[src/rtl/rr_mux_arbiter.sv]
// rr_mux_arbiter: round-robin owner of the shared four-input data mux.
//
// One requester at a time owns the mux. The owner keeps it for up to MAX_BURST
// valid/ready transfers, or until it drops its request. Every release costs one
// idle cycle, and the next scan starts just after the previous owner.
//
// Ports:
//   clk        rising-edge clock
//   rst        asynchronous, active-high reset
//   req        request per source; bit i belongs to data_in(i+1)
//   data_in1-4 source data, WIDTH bits each
//   out_ready  downstream accepts data_out this cycle
//   grant      registered one-hot owner, 0 when idle
//   select     registered mux select (index of the owner)
//   data_out   combinational mux output, 0 when idle
//   out_valid  owner is granted and still requesting
module rr_mux_arbiter #(
    parameter int unsigned WIDTH     = 32,
    parameter int unsigned MAX_BURST = 4
) (
    input  logic             clk,
    input  logic             rst,
    input  logic [3:0]       req,
    input  logic [WIDTH-1:0] data_in1,
    input  logic [WIDTH-1:0] data_in2,
    input  logic [WIDTH-1:0] data_in3,
    input  logic [WIDTH-1:0] data_in4,
    input  logic             out_ready,
    output logic [3:0]       grant,
    output logic [1:0]       select,
    output logic [WIDTH-1:0] data_out,
    output logic             out_valid
);

    localparam logic [0:0] StIdle  = 1'b0;
    localparam logic [0:0] StGrant = 1'b1;

    // Four bits hold the whole legal MAX_BURST range (1..15).
    localparam int unsigned CntW = 4;
    localparam logic [CntW-1:0] BurstMax = CntW'(MAX_BURST);

    logic [0:0]      state_q, state_d;
    logic [1:0]      select_q, select_d;
    logic [3:0]      grant_q, grant_d;
    logic [1:0]      ptr_q, ptr_d;
    logic [CntW-1:0] cnt_q, cnt_d;

    logic            found;
    logic [1:0]      pick_idx;
    logic [1:0]      cand;
    logic [CntW-1:0] cnt_inc;
    logic            owner_req;
    logic [WIDTH-1:0] mux_out;

    // First requester at or after ptr, wrapping modulo 4.
    always_comb begin
        found    = 1'b0;
        pick_idx = ptr_q;
        cand     = ptr_q;
        for (int k = 0; k < 4; k++) begin
            cand = ptr_q + 2'(k);
            if (!found && req[cand]) begin
                found    = 1'b1;
                pick_idx = cand;
            end
        end
    end

    assign owner_req = req[select_q];
    assign cnt_inc   = cnt_q + CntW'(1);

    always_comb begin
        state_d  = state_q;
        select_d = select_q;
        grant_d  = grant_q;
        ptr_d    = ptr_q;
        cnt_d    = cnt_q;
        case (state_q)
            StIdle: begin
                if (found) begin
                    state_d  = StGrant;
                    select_d = pick_idx;
                    grant_d  = 4'b0001 << pick_idx;
                    cnt_d    = '0;
                end
            end
            StGrant: begin
                // Withdrawal wins over a stalled or completing transfer; either
                // way it is a single release and ptr advances once.
                if (!owner_req || (out_ready && cnt_inc == BurstMax)) begin
                    state_d = StIdle;
                    grant_d = '0;
                    cnt_d   = '0;
                    ptr_d   = select_q + 2'd1;
                end else if (out_ready) begin
                    cnt_d = cnt_inc;
                end
            end
            default: begin
                state_d = StIdle;
                grant_d = '0;
                cnt_d   = '0;
            end
        endcase
    end

    always_ff @(posedge clk or posedge rst) begin
        if (rst) begin
            state_q  <= StIdle;
            select_q <= '0;
            grant_q  <= '0;
            ptr_q    <= '0;
            cnt_q    <= '0;
        end else begin
            state_q  <= state_d;
            select_q <= select_d;
            grant_q  <= grant_d;
            ptr_q    <= ptr_d;
            cnt_q    <= cnt_d;
        end
    end

    always_comb begin
        mux_out = '0;
        case (select_q)
            2'd0:    mux_out = data_in1;
            2'd1:    mux_out = data_in2;
            2'd2:    mux_out = data_in3;
            2'd3:    mux_out = data_in4;
            default: mux_out = '0;
        endcase
    end

    assign data_out  = (state_q == StGrant) ? mux_out : '0;
    assign out_valid = (state_q == StGrant) && owner_req;
    assign grant     = grant_q;
    assign select    = select_q;

endmodule

[config.mk]
export PLATFORM = ihp-sg13g2
export DESIGN_NAME = rr_mux_arbiter
export DESIGN_NICKNAME = d
export VERILOG_FILES = /design/src/rtl/rr_mux_arbiter.sv
export SDC_FILE = /design/constraint.sdc
export NUM_CORES = 1
export LEC_CHECK = 0
export BUFFER_PORTS_ARGS = -buffer_cell sg13g2_buf_4
export CAP_MARGIN = 20
export CORE_ASPECT_RATIO = 0.5
export CORE_UTILIZATION = 37
export CTS_BUF_LIST = sg13g2_buf_4 sg13g2_buf_8
export DETAILED_ROUTE_END_ITERATION = 12
export MAX_ROUTING_LAYER = Metal4
export PLACE_DENSITY = 0.8
export SLEW_MARGIN = 20
export SYNTH_ARGS = -nofsm -noshare
export SYNTH_HDL_FRONTEND = slang
export SYNTH_SLANG_ARGS = --single-unit
[constraint.sdc]
create_clock -name clk -period 1.1 [get_ports clk]
set_clock_uncertainty 0.1 [all_clocks]
set_input_delay 0.055 -clock clk [delete_from_list [all_inputs] [get_ports clk]]
set_output_delay 0.055 -clock clk [all_outputs]
set_load 0.05 [all_outputs]
== Word level (Yosys, flattened, before mapping) ==
Cells that the tools add are included.
Widths: inputs -> output; s select.

* Bits in registers: 13
* Logic and storage cells: 68

* $add $sub $neg: 5
* Magnitude comparators: 5
* Eq/ne operators: 7
* Shift-type cells: 1
* Multiplexer cells: 29
* Bitwise logic cells: 1
* Reduce and logical (&&, ||, !) cells: 15

{| class="wikitable"
|+ Operators with widths
! kind !! number
|-
| $pmux 32 s4 || 1
|-
| $mux 32 || 1
|-
| $mux 4 || 5
|-
| $pmux 4 s2 || 2
|-
| $lt 2x3->1 const B || 5
|-
| $mux 1 || 11
|-
| $bmux 1 s2 || 5
|-
| $reduce_and 2->1 || 4
|-
| $mux 2 || 3
|-
| $logic_and 1x1->1 || 5
|-
| $add 2x1->2 const B || 2
|-
| $add 2x2->2 const B || 2
|-
| $add 4x1->4 const B || 1
|-
| $eq 2x2->1 const B || 2
|-
| $eq 4x3->1 const B || 1
|-
| $logic_not 1->1 || 4
|-
| $shl 1x2->4 const A || 1
|-
| $ne 3x2->1 const B || 1
|-
| $eq 2x1->1 const B || 1
|-
| $logic_not 2->1 || 1
|-
| $ne 2x1->1 const B || 1
|-
| $ne 2x2->1 const B || 1
|-
| $pmux 1 s2 || 1
|-
| $logic_or 1x1->1 || 1
|-
| $not 1->1 || 1
|}

== Logic depth before layout (Yosys ltp) ==
Gate-level depths: netlist of run 1.

* Depth after elaboration: 15
* Gate-level depth with buffers: 6
* Depth with buffers taken out: 5

== Least setup slack after synthesis of run 1 ==
OpenSTA, ideal clock, no wires.

* Kind: register -> register
* From: reg select_q[0], in the netlist select[0]
* To: reg cnt_q[2]
* Data arrival time: 1.113 ns
* Path slack: -0.241 ns
* Cell stages (with the launch flop): 7
* Buffers on the path: 1
* Cell sequence: dfrbpq_1 > buf_8 > mux4_1 > nand2_2 > inv_1 > a21oi_1 > o21ai_1

* Cells in the longest elaborated chain, start to end: 6

{| class="wikitable"
|+ RTL lines
! item !! RTL line !! source
|-
| from (decl) || 43 || <nowiki>logic [1:0] select_q, select_d;</nowiki>
|-
| from (signal assigned) || 116 || <nowiki>select_q <= select_d;</nowiki>
|-
| $bmux 1 s2 (*) || 69 || <nowiki>assign owner_req = req[select_q];</nowiki>
|-
| $mux 1 (implied by the code) (*) || 69 ||
|-
| $logic_not 1->1 (*) || 90 || <nowiki>if (!owner_req || (out_ready && cnt_inc == BurstMax)) begin</nowiki>
|-
| $logic_or 1x1->1 (*) || 90 ||
|-
| $mux 4 or $ne 3x2->1 (tied branches) || -- ||
|-
| $pmux 4 s2 or $reduce_and 2->1 (tied branches) || -- ||
|-
| to (signal assigned) || 119 || <nowiki>cnt_q <= cnt_d;</nowiki>
|-
| to (decl) || 46 || <nowiki>logic [CntW-1:0] cnt_q, cnt_d;</nowiki>
|}

Every way passes the cells marked *; elsewhere a longest branch is shown, timed or not. The select of a mux whose other input is x is not followed.
A chain may end at the register's enable or synchronous reset.

== Worst setup path in the final report of run 1 ==
* From: reg select_q[1], in the netlist select[1]
* To: reg ptr_q[0]

* Cells in the longest elaborated chain, start to end: 5

{| class="wikitable"
|+ RTL lines
! item !! RTL line !! source
|-
| $bmux 1 s2 || 69 ||
|-
| $mux 1 (implied by the code) || 69 ||
|-
| $logic_not 1->1 || 90 ||
|-
| $logic_or 1x1->1 || 90 ||
|-
| $reduce_and 2->1 (no source line) || -- ||
|-
| to (signal assigned) || 118 || <nowiki>ptr_q <= ptr_d;</nowiki>
|-
| to (decl) || 45 || <nowiki>logic [1:0] ptr_q, ptr_d;</nowiki>
|}

No other way between the ends. The select of a mux whose other input is x is not followed.

==> impl_metrics.tcl, run 1 <==
set metrics [dict create \
    vias 1983 \
    crit_family "multiplexers" \
    swShare 0.405 \
    rr_startpoint "select[1]$_DFFE_PP0P_" \
    clockPowerShare 0.027 \
    overflow 0 \
    hp-class "primary input to flop" \
    cts_buffers 3 \
    layout_common_cells "buf_4, mux4_1, and2_2" \
    grt_pass1_wl_um 17000 \
    tritoncts "built" \
    fin_tns_setup_ns -1.58 \
    grt_pass1_vias 2153 \
    wl_metal3_um 3760 \
    drv_fanout 0 \
    reg2reg_depth 5 \
    clk_latency_ns 0.17 \
    die_w_um 161 \
    syn-instance-count 156 \
    yosysWarnings 1 \
    drive_above_1_share 0.661 \
    seq_area_frac_synth 0.215 \
    final_common_cell "buf_4" \
    hold_ws_ns 0.0464 \
    fp.coreArea_um2 7610 \
    fin_nets 487 \
    synthToLayoutAreaGrowth_pct 103 \
    p_seq_frac 0.145 \
    crit_chain "buf_2, mux4_1, nor2b_2, nand2b_2, mux2_1" \
    antenna_found_initial 0 \
    combPwrFrac 0.828 \
    grt_max_degree 9 \
    path_clk_slew_ns 0.04 \
    drt_wl_total_um 11800 \
    maxCapViolations 0 \
    clockBufferDepth 2 \
    slew_viol_final 0 \
    synthFlopType "dfrbpq_1" \
    r2r_setup_slack_ns -0.08 \
    drc_errors 0 \
    peakVddDrop_uv 23500 \
    cpMaxStageDelayCell "dfrbpq_2" \
    tightestPinTransition_ns 0.236 \
    crit_required_ns 1.05 \
    fmax_ghz 0.847 \
    syn-num-nets 291 \
    worst_setup_path_end_kind "flop" \
    gp_congestion 0.652 \
    initial_core_util 0.389 \
    diodes 0 \
    violations "setup timing" \
    crit_end "ptr_q[0]$_DFFE_PP0P_" \
    finalHoldViolations 0 \
    cp.depth 5 \
    dp_hpwl_um 10500 \
    powerDensity_nw_per_um2 1190 \
    grt.total_usage 0.133 \
    htree_levels 1 \
    p_int_uw 4260 \
    finalCritPeriodShare 1.07 \
    crit_path_start "select[1]$_DFFE_PP0P_" \
    final_util 0.788 \
    yosysUniqueCellTypes 26 \
    p_leak_uw 0.177 \
    cts-root-buf "buf_4" \
    r2r_end "ptr_q[0]$_DFFE_PP0P_" \
    first_iter_violations 71 \
    die_height_um 98.2 \
    total_power_uw 7160 \
    ioPinCount 174 \
    cp_max_fo 7 \
    cp.buffers_inverters 1 \
    synth_seq_cells 13 \
    crit_type "flop to flop" \
    tapCellCount 0 \
    die_area_um2 15900 \
    status "complete, but fails checks" \
    setup_viol 38 \
    num-fill-cells 308 \
    max-slew-margin-rel 0.906 \
    drt-metal2-wl_um 7850 \
    portBuffers 173 \
    rsz0062_at_grt "yes" \
    post-place-ws_ns 0.0344 \
    power_switching_uw 2900 \
    slowest_delay_ns 0.26 \
    critPathArrivalTime_ns 1.13 \
    setup_slack_ns -0.0801 \
    fp-row-count 16 \
    antenna_left 0 \
    top_layer_used "Metal4" \
    wl_metal4_um 145 \
    min_period_ns 1.18 \
    wl_per_cell_um 33.5 \
    viasPerCell 5.65 \
    avgSynthCellArea_um2 19.0 \
    worstSetupStartpointType "flop" \
    synth_area_um2 2960 \
    cts.sinks 13 \
    dr.pass1.iters 4 \
]
==> area by class of cell <==
cell class / count / area (um2) / area share
timing repair buffer: 203 / 3040 / 0.507
multi-input combinational: 123 / 2220 / 0.369
sequential: 13 / 642 / 0.107
inverter: 8 / 49.0 / 0.00817
clock buffer: 3 / 43.5 / 0.00726
clock inverter: 1 / 5.44 / 0.000908
==> registers in the layout, indices dropped and copies added, names as in the netlist <==
signal / flops
ptr_q: 2
state_q: 1
select: 2
grant: 4
cnt_q: 4
==> power by group through the flow <==
stage | combinational, uW | clock [uW] | sequential [uW]
5_1_grt | 6160 | 213 | 1050
3_3_place_gp | 5300 | 0 | 1020
3_5_place_dp | 5350 | 0 | 1030
2_1_floorplan | 3650 | 0 | 1130
6_report | 5930 | 193 | 1040
4_1_cts | 5880 | 200 | 1030
==> what timing repair did <==
action                                 CTS  global route
setup endpoints to repair               32            43
hold buffers                             1             0
resized for setup                       31             6
gates cloned                             0             0
endpoints found under the hold margin    1             0
setup buffers                            2             1
==> synthesized netlist by cell type, types with 3 or more instances <==
library cell	instances	area [um2]
nand2b_1	7	63.5
and2_1	33	299
buf_4	4	58.1
o21ai_1	13	118
nand2_1	5	36.3
inv_1	8	43.5
nand3_1	4	36.3
mux2_1	3	54.4
a21o_1	3	38.1
mux4_1	33	1260
buf_1	6	43.5
a21oi_1	3	27.2
nor2_1	4	29.0
nor2b_1	4	36.3
dfrbpq_1	13	637
==> metal layers <==
layer / GRT usage / vias to the layer above
Metal1: - / 1021
Metal2: 0.299 / 925
Metal3: 0.110 / 37
Metal4: 0 / 0
Metal5: - / -
==> worst min path at each step <==
stage,startpoint,end,slack (ns),cells past startpoint
CTS,out_ready,cnt_q[0]$_DFFE_PP0P_,0.04,4
floorplan,out_ready,cnt_q[0]$_DFFE_PP0P_,0.06,2
global placement,out_ready,cnt_q[0]$_DFFE_PP0P_,0.14,3
finish,out_ready,cnt_q[0]$_DFFE_PP0P_,0.05,4
global route,out_ready,cnt_q[0]$_DFFE_PP0P_,0.06,4
detailed placement,out_ready,cnt_q[0]$_DFFE_PP0P_,0.15,3
==> cell families (layout without fill, tap and decap cells) <==
group | after synthesis | in the layout | synth area share
AOI/OAI and AO/OA | 19 | 19 | 0.0619
xor gates and xnor gates | 2 | 2 | 0.00981
buffers and inverters | 20 | 215 | 0.0601
DFF | 13 | 13 | 0.215
muxes | 36 | 36 | 0.443
and+or+nand+nor | 66 | 66 | 0.210
==> worst register-to-register path: stages, from the launching register on <==
cell      delay (ns)
dfrbpq_2        0.26
buf_2           0.12
mux4_1          0.17
nor2b_2         0.12
nand2b_2        0.14
mux2_1          0.16
==> through the flow <==
| stage | std cells | area, um2 |
|---|---|---|
| 2_1_floorplan | 156 | 3050 |
| 3_3_place_gp | 343 | 5640 |
| 3_5_place_dp | 343 | 5640 |
| 4_1_cts | 350 | 5960 |
| 5_1_grt | 351 | 6000 |
| 6_report | 351 | 6000 |
No activity file was read; power rests on OpenSTA's default activity.
==> inputs of run 2 (changes only) <==
--- a/config.mk
+++ b/config.mk
@@ -7,12 +7,11 @@
 export LEC_CHECK = 0
 export BUFFER_PORTS_ARGS = -buffer_cell sg13g2_buf_4
 export CAP_MARGIN = 20
-export CORE_ASPECT_RATIO = 0.5
-export CORE_UTILIZATION = 37
+export CORE_UTILIZATION = 41
 export CTS_BUF_LIST = sg13g2_buf_4 sg13g2_buf_8
 export DETAILED_ROUTE_END_ITERATION = 12
 export MAX_ROUTING_LAYER = Metal4
-export PLACE_DENSITY = 0.8
+export PLACE_DENSITY = 0.84
 export SLEW_MARGIN = 20
 export SYNTH_ARGS = -nofsm -noshare
 export SYNTH_HDL_FRONTEND = slang
==> constraint.sdc (replaced) <==
create_clock -name clk -period 1.25 [get_ports clk]
set_clock_uncertainty 0.1 [all_clocks]
set_input_delay 0.0625 -clock clk [delete_from_list [all_inputs] [get_ports clk]]
set_output_delay 0.0625 -clock clk [all_outputs]
set_load 0.05 [all_outputs]
==> run 2 against run 1 <==
Effect of this change: the flow now finishes without violations; utilization increased by 1.8 points; first-iteration DRC count is 34% higher; clock power down 6%; clock-buffer cell count unchanged; largest power group unchanged.
==> impl_metrics.tcl, run 2 (synthesized netlist as in run 1, its figures left out) <==
set metrics [dict create \
    status "completed" \
    finalCritPeriodShare 0.960 \
    p_leak_uw 0.151 \
    final_area_um2 5660 \
    die_w_um 120 \
    swShare 0.433 \
    die_height_um 120 \
    r2r_setup_slack_ns 0.16 \
    dr.pass1.iters 4 \
    post-place-ws_ns 0.100 \
    power_switching_uw 2490 \
    die_area_um2 14400 \
    powerDensity_nw_per_um2 1010 \
    final_common_cell "buf_4" \
    worstSetupStartpointType "flop" \
    min_period_ns 1.20 \
    clk_latency_ns 0.17 \
    r2r_end "ptr_q[0]$_DFFE_PP0P_" \
    grt_pass1_wl_um 16900 \
    p_seq_frac 0.154 \
    antenna_found_initial 0 \
    combPwrFrac 0.815 \
    viasPerCell 5.59 \
    tightestPinTransition_ns 0.286 \
    drc_errors 0 \
    dp_hpwl_um 11000 \
    peakVddDrop_uv 9870 \
    synthToLayoutAreaGrowth_pct 91.4 \
    htree_levels 1 \
    grt.total_usage 0.155 \
    reg2reg_depth 5 \
    clockPowerShare 0.031 \
    maxCapViolations 0 \
    portBuffers 173 \
    layout_common_cells "buf_4, mux4_1, and2_1" \
    vias 1927 \
    first_iter_violations 95 \
    diodes 0 \
    ioPinCount 174 \
    crit_required_ns 1.09 \
    slew_viol_final 0 \
    rr_startpoint "cnt_q[1]$_DFFE_PP0P_" \
    fp-row-count 22 \
    drv_fanout 0 \
    cts-root-buf "buf_4" \
    finalHoldViolations 0 \
    critPathArrivalTime_ns 1.04 \
    overflow 0 \
    drive_above_1_share 0.571 \
    wl_per_cell_um 35.1 \
    tritoncts "built" \
    antenna_left 0 \
    placed_cell_area_um2 5530 \
    p_int_uw 3250 \
    initial_core_util 0.421 \
    fin_nets 481 \
    tapCellCount 0 \
    setup_viol 0 \
    grt_max_degree 9 \
    fp.coreArea_um2 7030 \
    max-slew-margin-rel 0.886 \
    crit_type "flop to primary output" \
    drt_wl_total_um 12100 \
    total_power_uw 5740 \
    cts_buffers 3 \
    cp_max_fo 8 \
    grt_pass1_vias 1979 \
    setup_slack_ns 0.0499 \
    clockBufferDepth 2 \
    path_clk_slew_ns 0.05 \
    worst_setup_path_end_kind "primary output" \
    fmax_ghz 0.833 \
    hp-class "primary input to asynchronous set/reset pin" \
    cts.sinks 13 \
    gp_congestion 0.744 \
]
## run 2: cell count changes in the layout (fill, tap and decap cells not counted), sizes merged
cell,change
buf,-6
## run 2: worst max path at each step
stage / from / endpoint / slack, ns / cells after the start
floorplan: select[0]$_DFFE_PP0P_ / ptr_q[1]$_DFFE_PP0P_ / 0.001 / 5
detailed placement: select[1]$_DFFE_PP0P_ / data_out[20] / 0.10 / 4
global route: select[0]$_DFFE_PP0P_ / data_out[20] / -0.002 / 5
finish: select[1]$_DFFE_PP0P_ / data_out[21] / 0.05 / 5
global placement: select[1]$_DFFE_PP0P_ / data_out[11] / 0.14 / 4
CTS: select[1]$_DFFE_PP0P_ / data_out[16] / 0.003 / 5
## run 2: area by class of cell
class	count	area [um2]
inverter	8	45.4
clock buffer	3	43.5
fill	281	1360
timing repair buffer	197	2790
sequential	13	639
multi-input combinational	123	2140
clock inverter	1	5.44
## run 2: critical path, stage by stage, from the launching register on
cell and delay, ns:
dfrbpq_2 0.23, buf_8 0.10, buf_8 0.10, mux4_1 0.24, and2_1 0.09, buf_4 0.10
## run 2: timing repair
item                                   4_1_cts  5_1_grt
gates resized for setup                      8        8
setup endpoints to repair                   30       25
pin swaps                                    0        0
cloned                                       0        0
setup buffers                                0        2
hold buffers                                 1        0
endpoints found under the hold margin        1        0
## run 2: power by group through the flow
stage,Combinational [uW],Sequential (uW),Clock (uW)
6_report,4680,882,181
5_1_grt,4870,896,197
4_1_cts,4620,880,182
3_5_place_dp,4600,885,0
3_3_place_gp,4540,880,0
2_1_floorplan,3060,992,0
## run 2: routing by layer
layer   wire, um  vias to the layer above  track usage
Metal1         -                     1005            -
Metal2      7040                      882        0.313
Metal3      4830                       40        0.153
Metal4       256                        0            0
Metal5         0                        -            -
## run 2: stage by stage
step / util / cells / TNS (ns) / hold WS [ns]
after floorplan: - / 156 / 0 / 0.0714
after global placement: 0.788 / 338 / 0 / 0.146
final: 0.806 / 345 / 0 / 0.0993
after CTS: 0.799 / 343 / 0 / 0.0978
after detailed placement: 0.788 / 338 / 0 / 0.148
after global routing: 0.806 / 345 / -0.00194 / 0.115
==> inputs of run 3 (changes only) <==
--- a/config.mk
+++ b/config.mk
@@ -7,11 +7,11 @@
 export LEC_CHECK = 0
 export BUFFER_PORTS_ARGS = -buffer_cell sg13g2_buf_4
 export CAP_MARGIN = 20
-export CORE_UTILIZATION = 41
+export CORE_UTILIZATION = 44
 export CTS_BUF_LIST = sg13g2_buf_4 sg13g2_buf_8
 export DETAILED_ROUTE_END_ITERATION = 12
 export MAX_ROUTING_LAYER = Metal4
-export PLACE_DENSITY = 0.84
+export PLACE_DENSITY = 0.89
 export SLEW_MARGIN = 20
 export SYNTH_ARGS = -nofsm -noshare
 export SYNTH_HDL_FRONTEND = slang
==> constraint.sdc (replaced) <==
create_clock -name clk -period 1.4 [get_ports clk]
set_clock_uncertainty 0.1 [all_clocks]
set_input_delay 0.07 -clock clk [delete_from_list [all_inputs] [get_ports clk]]
set_output_delay 0.07 -clock clk [all_outputs]
set_load 0.05 [all_outputs]
==> run 3 against run 2 <==
Effect of this change: register-to-register slack improved by 0.05 ns; setup slack got worse by 0.0086 ns; critical path depth unchanged; sequential power decreased by 7.8%; clock power decreased by 9%; largest cell class unchanged; largest power group unchanged; highest routed layer unchanged.
==> impl_metrics.tcl, run 3 (synthesized netlist as in run 1, its figures left out) <==
set metrics [dict create \
    fp-row-count 21 \
    clockBufferDepth 2 \
    final_util 0.859 \
    swShare 0.442 \
    grt_max_degree 9 \
    reg2reg_depth 5 \
    power_switching_uw 2230 \
    hp-class "primary input to asynchronous set/reset pin" \
    dp_hpwl_um 11300 \
    wl_per_cell_um 36.6 \
    die_area_um2 13700 \
    p_int_uw 2820 \
    cp_max_fo 8 \
    clk_latency_ns 0.18 \
    grt_use_metal3 0.154 \
    maxCapViolations 0 \
    critPathArrivalTime_ns 1.19 \
    diodes 0 \
    p_seq_frac 0.161 \
    crit_type "flop to primary output" \
    peakVddDrop_uv 5210 \
    drv_fanout 0 \
    cpMaxStageDelayCell "buf_1" \
    grt_pass1_vias 2009 \
    fmax_ghz 0.736 \
    max-slew-margin-rel 0.896 \
    rr_startpoint "select[0]$_DFFE_PP0P_" \
    postCtsSetupBuffers 0 \
    fp.coreArea_um2 6480 \
    worstSetupStartpointType "flop" \
    final_common_cell "buf_4" \
    min_period_ns 1.36 \
    grt-busiest-layer "Metal2" \
    drt_wl_total_um 12500 \
    use_metal4 0.00799 \
    cts-root-buf "buf_4" \
    combPwrFrac 0.807 \
    vias 1996 \
    tapCellCount 0 \
    rsz0062_at_grt "yes" \
    crit_family "buffers and inverters" \
    clockPowerShare 0.033 \
    r2r_setup_slack_ns 0.21 \
    tightestPinTransition_ns 0.261 \
    hold_ws_ns 0.137 \
    synthToLayoutAreaGrowth_pct 88.1 \
    layout_common_cells "buf_4, mux4_1, and2_1" \
    overflow 0 \
    first_iter_violations 149 \
    portBuffers 173 \
    setup_viol 0 \
    p_leak_uw 0.126 \
    drc_errors 0 \
    grt_util_metal2 0.356 \
    grt_pass1_wl_um 17800 \
    viasPerCell 5.87 \
    dp_cells 335 \
    gp_congestion 0.761 \
    dr.pass1.iters 4 \
    die_height_um 117 \
    die_w_um 117 \
    status "completed" \
    slowest_delay_ns 0.23 \
    path_clk_slew_ns 0.05 \
    antenna_left 0 \
    htree_levels 1 \
    cts_buffers 3 \
    fin_tns_setup_ns 0 \
    crit_required_ns 1.23 \
    worst_setup_path_end_kind "primary output" \
    final_cells 340 \
    finalHoldViolations 0 \
    total_power_uw 5060 \
    cts.sinks 13 \
    finalCritPeriodShare 0.970 \
    crit_chain "buf_2, buf_1, mux4_1, and2_1, buf_4" \
    tritoncts "built" \
    fin_nets 476 \
    cp.buffers_inverters 3 \
    antenna_found_initial 0 \
    ioPinCount 174 \
    drive_above_1_share 0.550 \
    initial_core_util 0.457 \
    powerDensity_nw_per_um2 908 \
    slew_viol_final 0 \
    r2r_end "ptr_q[1]$_DFFE_PP0P_" \
    grt.total_usage 0.171 \
]
## run 3: cell count changes in the layout (fill, tap and decap cells not counted)
cell,before,now
buf_2,8,2
inv_1,8,9
inv_2,1,0
buf_1,8,12
buf_8,3,0
## run 3: per-layer routing
layer   share of wire  wire (um)
Metal2           0.57       7060
Metal3           0.37       4670
Metal4          0.059        730
Metal5              0          0
## run 3: worst max path at each step
stage                           from                   end  slack, ns  depth (start not counted)
6_report       select[0]$_DFFE_PP0P_          data_out[25]       0.04                          5
4_1_cts        select[0]$_DFFE_PP0P_          data_out[18]       0.04                          5
3_5_place_dp   select[1]$_DFFE_PP0P_          data_out[25]       0.15                          4
3_3_place_gp   select[1]$_DFFE_PP0P_           data_out[0]       0.20                          4
2_1_floorplan  select[0]$_DFFE_PP0P_  cnt_q[2]$_DFFE_PP0P_       0.06                          6
5_1_grt        select[0]$_DFFE_PP0P_          data_out[18]      -0.03                          5
## run 3: power groups by stage
stage	Clock (uW)	Combinational, uW	Sequential [uW]
detailed placement	0	4060	814
floorplan	0	2730	883
finish	164	4080	813
global placement	0	3980	806
global route	179	4240	827
CTS	163	4080	813
## run 3: cell type report
class	instances	area (um2)
clock buffer	3	43.5
sequential	13	639
fill	224	911
clock inverter	1	5.44
multi-input combinational	123	2140
timing repair buffer	192	2690
inverter	8	43.5
## run 3: metrics by stage
step | setup WS, ns | instance area, um2
CTS | 0.0360 | 5560
floorplan | 0.0590 | 2960
finish | 0.0413 | 5570
global route | -0.0251 | 5570
detailed placement | 0.151 | 5490
global placement | 0.202 | 5490
## run 3: what timing repair did
action | 4_1_cts | 5_1_grt
setup endpoints to repair | 8 | 15
hold buffers | 1 | 0
resized for setup | 2 | 1
endpoints found under the hold margin | 1 | 0
